`src/rtl/ramb4_s2_porta_arbiter_if.sv`:
```
// ---------------------------------------------------------------------------
// ramb4_s2_porta_arbiter_if
//   Requester-side bundle of the port A arbiter.
//   N_REQ must match the N_REQ of the arbiter it is connected to.
//   Signals (slice i belongs to requester i):
//     req    [N_REQ]     request, held while accesses are wanted
//     we     [N_REQ]     write flag (1=write, 0=read), qualified by req
//     addr   [N_REQ*11]  word address, slice i = [11i+10:11i]
//     wdata  [N_REQ*2]   write data,   slice i = [2i+1:2i]
//     gnt    [N_REQ]     one-hot current owner (registered)
//     ack    [N_REQ]     access issued for requester this cycle
//     rvalid [N_REQ]     read data valid, one cycle after a read ack
//     rdata  [2]         read data, meaningful only with rvalid
//     busy               arbiter not idle
//   Modports: master = requester side, slave = arbiter side.
// ---------------------------------------------------------------------------
interface ramb4_s2_porta_arbiter_if #(
  parameter int N_REQ = 4
);
  logic [N_REQ-1:0]    req;
  logic [N_REQ-1:0]    we;
  logic [N_REQ*11-1:0] addr;
  logic [N_REQ*2-1:0]  wdata;
  logic [N_REQ-1:0]    gnt;
  logic [N_REQ-1:0]    ack;
  logic [N_REQ-1:0]    rvalid;
  logic [1:0]          rdata;
  logic                busy;

  modport master (
    output req, we, addr, wdata,
    input  gnt, ack, rvalid, rdata, busy
  );

  modport slave (
    input  req, we, addr, wdata,
    output gnt, ack, rvalid, rdata, busy
  );
endinterface

```
`src/rtl/ramb4_s2_porta_arbiter.sv`:
```
// ---------------------------------------------------------------------------
// ramb4_s2_porta_arbiter
//   Shares port A (2 bits x 2048 words) of a dual-port block RAM between
//   N_REQ requesters. A requester owns the port for a burst of at most
//   MAX_BURST accesses, after which the port returns to IDLE for one cycle
//   and is re-arbitrated. The owner's address, data and write strobe are
//   muxed straight onto the RAM pins; read data comes back one cycle later
//   with a per-requester rvalid pulse.
//
//   Build option: define RR_ARB_EN for round-robin arbitration. Without it
//   the lowest requesting index always wins (fixed priority).
//
//   Ports:
//     CLKA      clock, also drives the RAM port A clock
//     RSTB      synchronous active-high reset (also resets RAM output)
//     bus       requester bundle (slave modport)
//     ram_en    RAM ENA
//     ram_we    RAM WEA
//     ram_rst   RAM RSTA
//     ram_addr  RAM ADDRA
//     ram_din   RAM DIA
//     ram_dout  RAM DOA
// ---------------------------------------------------------------------------
module ramb4_s2_porta_arbiter #(
  parameter int N_REQ     = 4,
  parameter int MAX_BURST = 8
) (
  input  logic                           CLKA,
  input  logic                           RSTB,
  ramb4_s2_porta_arbiter_if.slave        bus,
  output logic                           ram_en,
  output logic                           ram_we,
  output logic                           ram_rst,
  output logic [10:0]                    ram_addr,
  output logic [1:0]                     ram_din,
  input  logic [1:0]                     ram_dout
);

  localparam int BEAT_W = (MAX_BURST < 2) ? 1 : $clog2(MAX_BURST);

  typedef enum logic {
    IDLE   = 1'b0,
    ACTIVE = 1'b1
  } state_t;

  state_t             state_reg;
  logic [N_REQ-1:0]   gnt_reg;
  logic [N_REQ-1:0]   rvalid_reg;
  logic [BEAT_W-1:0]  beat_reg;

  logic               active;
  logic [N_REQ-1:0]   own_req;
  logic               owner_req;
  logic               owner_we;
  logic [N_REQ-1:0]   ack_next;
  logic               last_beat;

  logic [N_REQ-1:0]   win_onehot;
  logic               win_found;

  // -------------------------------------------------------------------------
  // Arbitration
  // -------------------------------------------------------------------------
`ifdef RR_ARB_EN
  localparam int IDX_W = $clog2(N_REQ);
  localparam logic [IDX_W:0] N_SUM = (IDX_W+1)'(N_REQ);

  logic [IDX_W-1:0]   rr_ptr_reg;
  logic [IDX_W-1:0]   win_ofs;
  logic [IDX_W:0]     win_sum;
  logic [IDX_W-1:0]   win_idx;
  logic [IDX_W-1:0]   rr_ptr_next;
  logic [2*N_REQ-1:0] req_dbl;
  logic [N_REQ-1:0]   req_rot;

  // Rotate the request vector so that the pointer position becomes bit 0;
  // the first set bit of the rotated vector is the winner's offset.
  assign req_dbl = {bus.req, bus.req};
  assign req_rot = N_REQ'(req_dbl >> rr_ptr_reg);

  always_comb begin
    win_found = 1'b0;
    win_ofs   = '0;
    for (int j = 0; j < N_REQ; j++) begin
      if (!win_found && req_rot[j]) begin
        win_found = 1'b1;
        win_ofs   = IDX_W'(j);
      end
    end
    win_sum     = {1'b0, rr_ptr_reg} + {1'b0, win_ofs};
    win_idx     = (win_sum >= N_SUM) ? IDX_W'(win_sum - N_SUM) : IDX_W'(win_sum);
    win_onehot  = N_REQ'(1) << win_idx;
    rr_ptr_next = (win_idx == IDX_W'(N_REQ - 1)) ? '0 : win_idx + IDX_W'(1);
  end
`else
  always_comb begin
    win_found  = 1'b0;
    win_onehot = '0;
    for (int j = 0; j < N_REQ; j++) begin
      if (!win_found && bus.req[j]) begin
        win_found     = 1'b1;
        win_onehot[j] = 1'b1;
      end
    end
  end
`endif

  // -------------------------------------------------------------------------
  // Owner mux: gnt_reg is one-hot (or zero), so AND-OR selection suffices.
  // -------------------------------------------------------------------------
  logic [N_REQ-1:0][10:0] addr_term;
  logic [N_REQ-1:0][1:0]  din_term;
  logic [10:0]            addr_mux;
  logic [1:0]             din_mux;

  generate
    for (genvar gi = 0; gi < N_REQ; gi++) begin : g_mux
      assign addr_term[gi] = bus.addr[11*gi +: 11] & {11{gnt_reg[gi]}};
      assign din_term[gi]  = bus.wdata[2*gi +: 2]  & {2{gnt_reg[gi]}};
    end
  endgenerate

  always_comb begin
    addr_mux = '0;
    din_mux  = '0;
    for (int i = 0; i < N_REQ; i++) begin
      addr_mux = addr_mux | addr_term[i];
      din_mux  = din_mux  | din_term[i];
    end
  end

  assign active    = (state_reg == ACTIVE);
  assign own_req   = gnt_reg & bus.req;
  assign owner_req = |own_req;
  assign owner_we  = |(own_req & bus.we);
  assign last_beat = (beat_reg == BEAT_W'(MAX_BURST - 1));

  // Reset suppresses the access so nothing is written and no read is
  // reported for the cycle in which RSTB is high.
  assign ack_next = (active && !RSTB) ? own_req : '0;

  // -------------------------------------------------------------------------
  // RAM pins. During reset the RAM is enabled with RSTA high so its output
  // register clears.
  // -------------------------------------------------------------------------
  assign ram_rst  = RSTB;
  assign ram_en   = RSTB | (active & owner_req);
  assign ram_we   = !RSTB & active & owner_we;
  assign ram_addr = active ? addr_mux : '0;
  assign ram_din  = active ? din_mux  : '0;

  // -------------------------------------------------------------------------
  // FSM
  // -------------------------------------------------------------------------
  always_ff @(posedge CLKA) begin
    if (RSTB) begin
      state_reg  <= IDLE;
      gnt_reg    <= '0;
      rvalid_reg <= '0;
      beat_reg   <= '0;
`ifdef RR_ARB_EN
      rr_ptr_reg <= '0;
`endif
    end else begin
      // The RAM output register returns the word one cycle after a read.
      rvalid_reg <= ack_next & ~bus.we;
      case (state_reg)
        IDLE: begin
          if (win_found) begin
            gnt_reg   <= win_onehot;
            beat_reg  <= '0;
            state_reg <= ACTIVE;
`ifdef RR_ARB_EN
            rr_ptr_reg <= rr_ptr_next;
`endif
          end
        end
        ACTIVE: begin
          if (owner_req) begin
            beat_reg <= beat_reg + BEAT_W'(1);
          end
          // Dropped request and burst limit both end the grant; if they
          // coincide it is still a single transition.
          if (!owner_req || last_beat) begin
            gnt_reg   <= '0;
            state_reg <= IDLE;
          end
        end
        default: begin
          gnt_reg   <= '0;
          state_reg <= IDLE;
        end
      endcase
    end
  end

  assign bus.gnt    = gnt_reg;
  assign bus.ack    = ack_next;
  assign bus.rvalid = rvalid_reg;
  assign bus.rdata  = ram_dout;
  assign bus.busy   = active;

endmodule
```
`src/flat_wrapper.sv`:
```
// flat-port wrapper written by rule: the top's interface ports become plain ports
module ramb4_s2_porta_arbiter_flat 
#(
  parameter int N_REQ     = 4,
  parameter int MAX_BURST = 8
)
  (CLKA, RSTB, ram_en, ram_we, ram_rst, ram_addr, ram_din, ram_dout, bus_req, bus_we, bus_addr, bus_wdata, bus_gnt, bus_ack, bus_rvalid, bus_rdata, bus_busy);
  ramb4_s2_porta_arbiter_if #(.N_REQ(N_REQ)) bus_i ();
  input  logic CLKA;
  input  logic RSTB;
  output logic ram_en;
  output logic ram_we;
  output logic ram_rst;
  output logic [10:0] ram_addr;
  output logic [1:0] ram_din;
  input  logic [1:0] ram_dout;
  input wire logic [$bits(bus_i.req)-1:0] bus_req;
  input wire logic [$bits(bus_i.we)-1:0] bus_we;
  input wire logic [$bits(bus_i.addr)-1:0] bus_addr;
  input wire logic [$bits(bus_i.wdata)-1:0] bus_wdata;
  output wire logic [$bits(bus_i.gnt)-1:0] bus_gnt;
  output wire logic [$bits(bus_i.ack)-1:0] bus_ack;
  output wire logic [$bits(bus_i.rvalid)-1:0] bus_rvalid;
  output wire logic [$bits(bus_i.rdata)-1:0] bus_rdata;
  output wire logic [$bits(bus_i.busy)-1:0] bus_busy;
  assign bus_i.req = bus_req;
  assign bus_i.we = bus_we;
  assign bus_i.addr = bus_addr;
  assign bus_i.wdata = bus_wdata;
  assign bus_gnt = bus_i.gnt;
  assign bus_ack = bus_i.ack;
  assign bus_rvalid = bus_i.rvalid;
  assign bus_rdata = bus_i.rdata;
  assign bus_busy = bus_i.busy;
  ramb4_s2_porta_arbiter #(.N_REQ(N_REQ), .MAX_BURST(MAX_BURST)) u_core (.CLKA(CLKA), .RSTB(RSTB), .bus(bus_i), .ram_en(ram_en), .ram_we(ram_we), .ram_rst(ram_rst), .ram_addr(ram_addr), .ram_din(ram_din), .ram_dout(ram_dout));
endmodule
```
`config.mk`:
```
export PLATFORM = ihp-sg13g2
export DESIGN_NAME = ramb4_s2_porta_arbiter_flat
export DESIGN_NICKNAME = d
export VERILOG_FILES = /design/src/rtl/ramb4_s2_porta_arbiter_if.sv /design/src/rtl/ramb4_s2_porta_arbiter.sv /design/src/flat_wrapper.sv
export SDC_FILE = /design/constraint.sdc
export NUM_CORES = 1
export LEC_CHECK = 0
export ABC_AREA = 1
export BUFFER_PORTS_ARGS = -buffer_cell sg13g2_buf_2
export CORE_MARGIN = 24
export CORE_UTILIZATION = 39
export DETAILED_ROUTE_END_ITERATION = 12
export HOLD_SLACK_MARGIN = 0.06
export PLACE_DENSITY_LB_ADDON = 0.2
export SLEW_MARGIN = 20
export SYNTH_ARGS = -nofsm -noshare
export SYNTH_HDL_FRONTEND = slang
export SYNTH_SLANG_ARGS = --single-unit
```
`constraint.sdc`:
```
create_clock -name CLKA -period 1.08 [get_ports CLKA]
set_clock_uncertainty 0.2 [all_clocks]
set_input_delay 0 -clock CLKA [delete_from_list [all_inputs] [get_ports CLKA]]
set_output_delay 0 -clock CLKA [all_outputs]
set_load 0.1 [all_outputs]
```
## After elaboration in Yosys (flattened, before gate mapping)

Index checks and enable logic that the tools add are counted.

| word-level totals | value |
|---|---|
| input bits | 64 |
| output and inout port bits | 31 |
| register bits | 12 |

| cells by class | value |
|---|---|
| equality and inequality tests | 4 |
| muxes and demuxes | 19 |
| bitwise operators | 23 |
| reduce and logical (&&, ||, !) cells | 14 |
| add/sub/neg operators | 1 |

Operators by type and width:

| operator | count |
|---|---|
| $and 11x11->11 | 4 |
| $or 11x11->11 | 3 |
| $and 4x4->4 | 3 |
| $mux 4 | 3 |
| $mux 11 | 1 |
| $mux 1 | 9 |
| $and 2x2->2 | 4 |
| $pmux 4 s2 | 1 |
| $reduce_or 4->1 | 2 |
| $mux 3 | 2 |
| $or 2x2->2 | 3 |
| $pmux 3 s2 | 1 |
| $logic_not 1->1 | 5 |
| $logic_and 1x1->1 | 4 |
| $ne 2x2->1 const B | 2 |
| $not 4->4 | 1 |
| $reduce_and 2->1 | 2 |
| $add 3x1->3 const B | 1 |
| $and 1x1->1 | 3 |
| $eq 3x3->1 const B | 1 |
| $mux 2 | 1 |
| $ne 2x1->1 const B | 1 |
| $pmux 1 s2 | 1 |
| $logic_or 1x1->1 | 1 |
| 2 further kinds | 2 |

## Logic depth before layout (Yosys ltp)

| depth | value |
|---|---|
| depth after elaboration | 12 |
| depth in mapped cells | 8 |
| depth with buffers taken out | 8 |

## Least setup slack after synthesis

Ideal clock, no wire load.

| timing | value |
|---|---|
| path kind | reg2out |
| start point | reg u_core.gnt_reg[0] (netlist: u_core.bus.gnt[0]) |
| end point | out ram_addr[0] |
| arrival time | 1.553 ns |
| slack | -0.673 ns |
| stages on the path, launching flop included | 6 |
| path buffers | 1 |
| cells stage by stage | dfrbpq_1 inv_1 buf_4 o21ai_1 a221oi_1 nor2_1 |

| between the ends | value |
|---|---|
| cells in the longest elaborated chain, start to end | 5 |

RTL lines:

| element | line | RTL |
|---|---|---|
| start, declared | ramb4_s2_porta_arbiter.sv:47 | `logic [N_REQ-1:0] gnt_reg;` |
| start signal, assigned | ramb4_s2_porta_arbiter.sv:170 | `gnt_reg <= win_onehot;` |
| $and 11x11->11 | ramb4_s2_porta_arbiter.sv:118 | `assign addr_term[gi] = bus.addr[11*gi +: 11] & {11{gnt_reg[gi]}};` |
| $or 11x11->11 (3 in series) | ramb4_s2_porta_arbiter.sv:127 | `addr_mux = addr_mux \| addr_term[i];` |
| $mux 11 | ramb4_s2_porta_arbiter.sv:149 | `assign ram_addr = active ? addr_mux : '0;` |
| end, declared | flat_wrapper.sv:14 | `output logic [10:0] ram_addr;` |

Every way passes these cells.

## Final worst setup path

| timing | value |
|---|---|
| start point | reg u_core.gnt_reg[2] (netlist: u_core.bus.gnt[2]) |
| end point | out ram_addr[10] |

| between the ends | value |
|---|---|
| cells in the longest elaborated chain, start to end | 4 |

RTL lines:

| element | line |
|---|---|
| $and 11x11->11 | ramb4_s2_porta_arbiter.sv:118 |
| $or 11x11->11 (2 in series) | ramb4_s2_porta_arbiter.sv:127 |
| $mux 11 | ramb4_s2_porta_arbiter.sv:149 |

Every way passes these cells.

==> metrics <==
status finished, violations left; failing checks hold timing, setup timing; top_reg_cell synth dfrbpq_1; DR vias/cell 6.02; Clock Pin Slew Worst Setup and Hold Paths 0.07 ns; share of layout cells above drive strength 1 55.6%; CP bufs+invs 3; WS Path Type reg2out; post-synth top area share 31.5%; Layout Utilization 91.9%; Max clock buf depth 2; PwrDens 325 mW/mm²; max-slew violation count 0; setup_tns -2.37 ns; Yosys warnings 1; worst rel slew slack 82.7%; CP arrival 1.09 ns; # placed instances 263; startpoint types register; initial antenna violation count 0; Std-Cell Rows 17; largest net degree at the start of global routing 9; hold_ws -0.141 ns; min Tclk post-route 1.29 ns; Metal2 usage 23.4%; Metal3 Use GR 11.2%; Detail Route Antenna Nets 0; grt ovf 0; Clock Sink Count 12; GRT Util Overall 8.41%; Routability Congestion 0.612; critical-path cell list buf_1 > buf_8 > nand2_1 > o21ai_1 > a221oi_1 > nor2_2 > buf_16; leading area contributor after synthesis dfrbpq_1; MaxCap Viol Count 0; DRC violations left 0; antenna cells 0; final setup fails 23; Mapped Area 0.00187 mm²; IO Count 95; leading post-synthesis cells by cell area dfrbpq_1 32%, a221oi_1 11%, nand2_1 9.3%; final worst path period share 119%; slowest cell on the critical path dfrbpq_2; global routing's busiest layer Metal2; CP Capture Type output pin; initial drt markers 173; worst stage delay on the critical path 0.24 ns; post-synthesis cell count 157; CP required 0.88 ns; nets 367; clock latency on the worst-skew pair 0.17 ns; Root Driver buf_2; die width 117 µm; vias 1818; CTS buffer count 3; Worst R2R Setup Slack -0.07 ns; Starting Density 42.0%; Buffers on Ports 90; non-filler cells, final 302; Yosys reg bits 12; drt wl/cell 33.7 µm; first-pass GRT wire length 12.5 mm; max-fanout violation count 0; RSZ-0062 raised after global routing true; worst min-delay path category in2reg; H-tree levels 1; Mean Syn Cell Area 11.9 µm²; Core Box Area 0.00444 mm²; HPWL after DPL 6.29 mm; Die H 117 µm; Leakage 86.3 nW; post-route cell area 0.00408 mm²; DRT Pass-1 Iters 4; Slew @ Worst Pin 0.434 ns; Seq/Total Area, Yosys 31.5%; final worst slack -0.209 ns; CTS tree built; Metal4 usage 0.541%; Max Clk Rate 776 MHz; Worst Path Max Fanout 4; fill count 100; tap cell count 0; Crit path max-delay family buffers and inverters; die area 0.0137 mm²; Routed WL 10.2 mm; VDD IR-drop max 9.43 mV; area growth from synthesis to layout 119%; Distinct cells, synth 23; Placed Area 0.00346 mm²; vias in the first global route 1588; Final Hold Fails 3
[synthesized netlist by cell type (2+ instances only)]
| cell | count |
|---|---|
| nand3_1 | 5 |
| a21oi_1 | 7 |
| inv_1 | 23 |
| nand2_2 | 12 |
| a221oi_1 | 14 |
| nand4_1 | 2 |
| nor2_1 | 20 |
| buf_1 | 6 |
| nor3_1 | 5 |
| dfrbpq_1 | 12 |
| buf_2 | 2 |
| a21oi_2 | 2 |
| nand2_1 | 24 |
| o21ai_1 | 14 |
[repair_timing]
item | 4_1_cts | 5_1_grt
pin swaps | 27 | 15
resized for setup | 15 | 25
endpoints found under the setup margin | 15 | 25
setup buffers | 9 | 15
hold endpoints to repair | 14 | 8
hold buffers | 11 | 3
[worst paths after layout]
check,start,end,cells past startpoint
max,u_core.bus.gnt[2],ram_addr[10],7
min,bus_req[0],u_core.bus.gnt[0],3
max reg2reg,u_core.bus.gnt[2],u_core.bus.gnt[1],9
min reg2reg,u_core.beat_reg[1],u_core.beat_reg[1],2
[cell families after synthesis]
kind of cell           count (synthesis)  share of synthesized area, %
and+or+nand+nor                       72                          32.4
AOI/OAI and AO/OA                     37                          22.7
buffers and inverters                 35                          13.0
DFF                                   12                          31.5
other                                  1                         0.389
[worst reg2reg max path, stage by stage, from the launching register on]
cell and delay (ns):
dfrbpq_2 0.25, buf_8 0.09, nand2_2 0.06, nand2_2 0.04, inv_2 0.04, nand2_2 0.04, nand2_2 0.06, nand2_2 0.08
nand2_2 0.07, a21oi_2 0.08
[layout by cell type, fill, tap and decap left out, types with 14 or more instances in the layout]
cell type	count
o21ai_1	14
inv_1	21
buf_1	21
nand2_1	14
buf_16	16
nand2_2	22
buf_2	81
nor2_2	19
a221oi_1	14
[power by group]
| group | internal [W] | switching, W | total (W) |
|---|---|---|---|
| logic | 0.000243 | 0.000303 | 0.000546 |
| registers | 0.000611 | 0.0000101 | 0.000621 |
| clock network | 0.0000661 | 0.0000947 | 0.000161 |
[per-layer routing]
metal | up-vias | routed length [µm]
Metal1 | 808 | -
Metal2 | 864 | 5290
Metal3 | 146 | 3750
Metal4 | 0 | 1130
Metal5 | - | 0
[stage by stage]
step	setup slack [ns]	power, W
floorplan	-0.113	0.000877
global placement	0.0536	0.00106
detailed placement	0.0441	0.00107
CTS	-0.0513	0.00127
global route	-0.266	0.00137
finish	-0.209	0.00133
[area by class of cell]
type	count	area, µm²	area share [%]
Timing Repair Buffer	140	2050	50.2
Multi-Input combinational cell	109	1160	28.5
Sequential cell	12	597	14.6
Inverter	25	151	3.69
Tie cell	12	87.1	2.13
Clock buffer	4	34.5	0.845
Note: power is estimated with default switching activity, not from simulation.
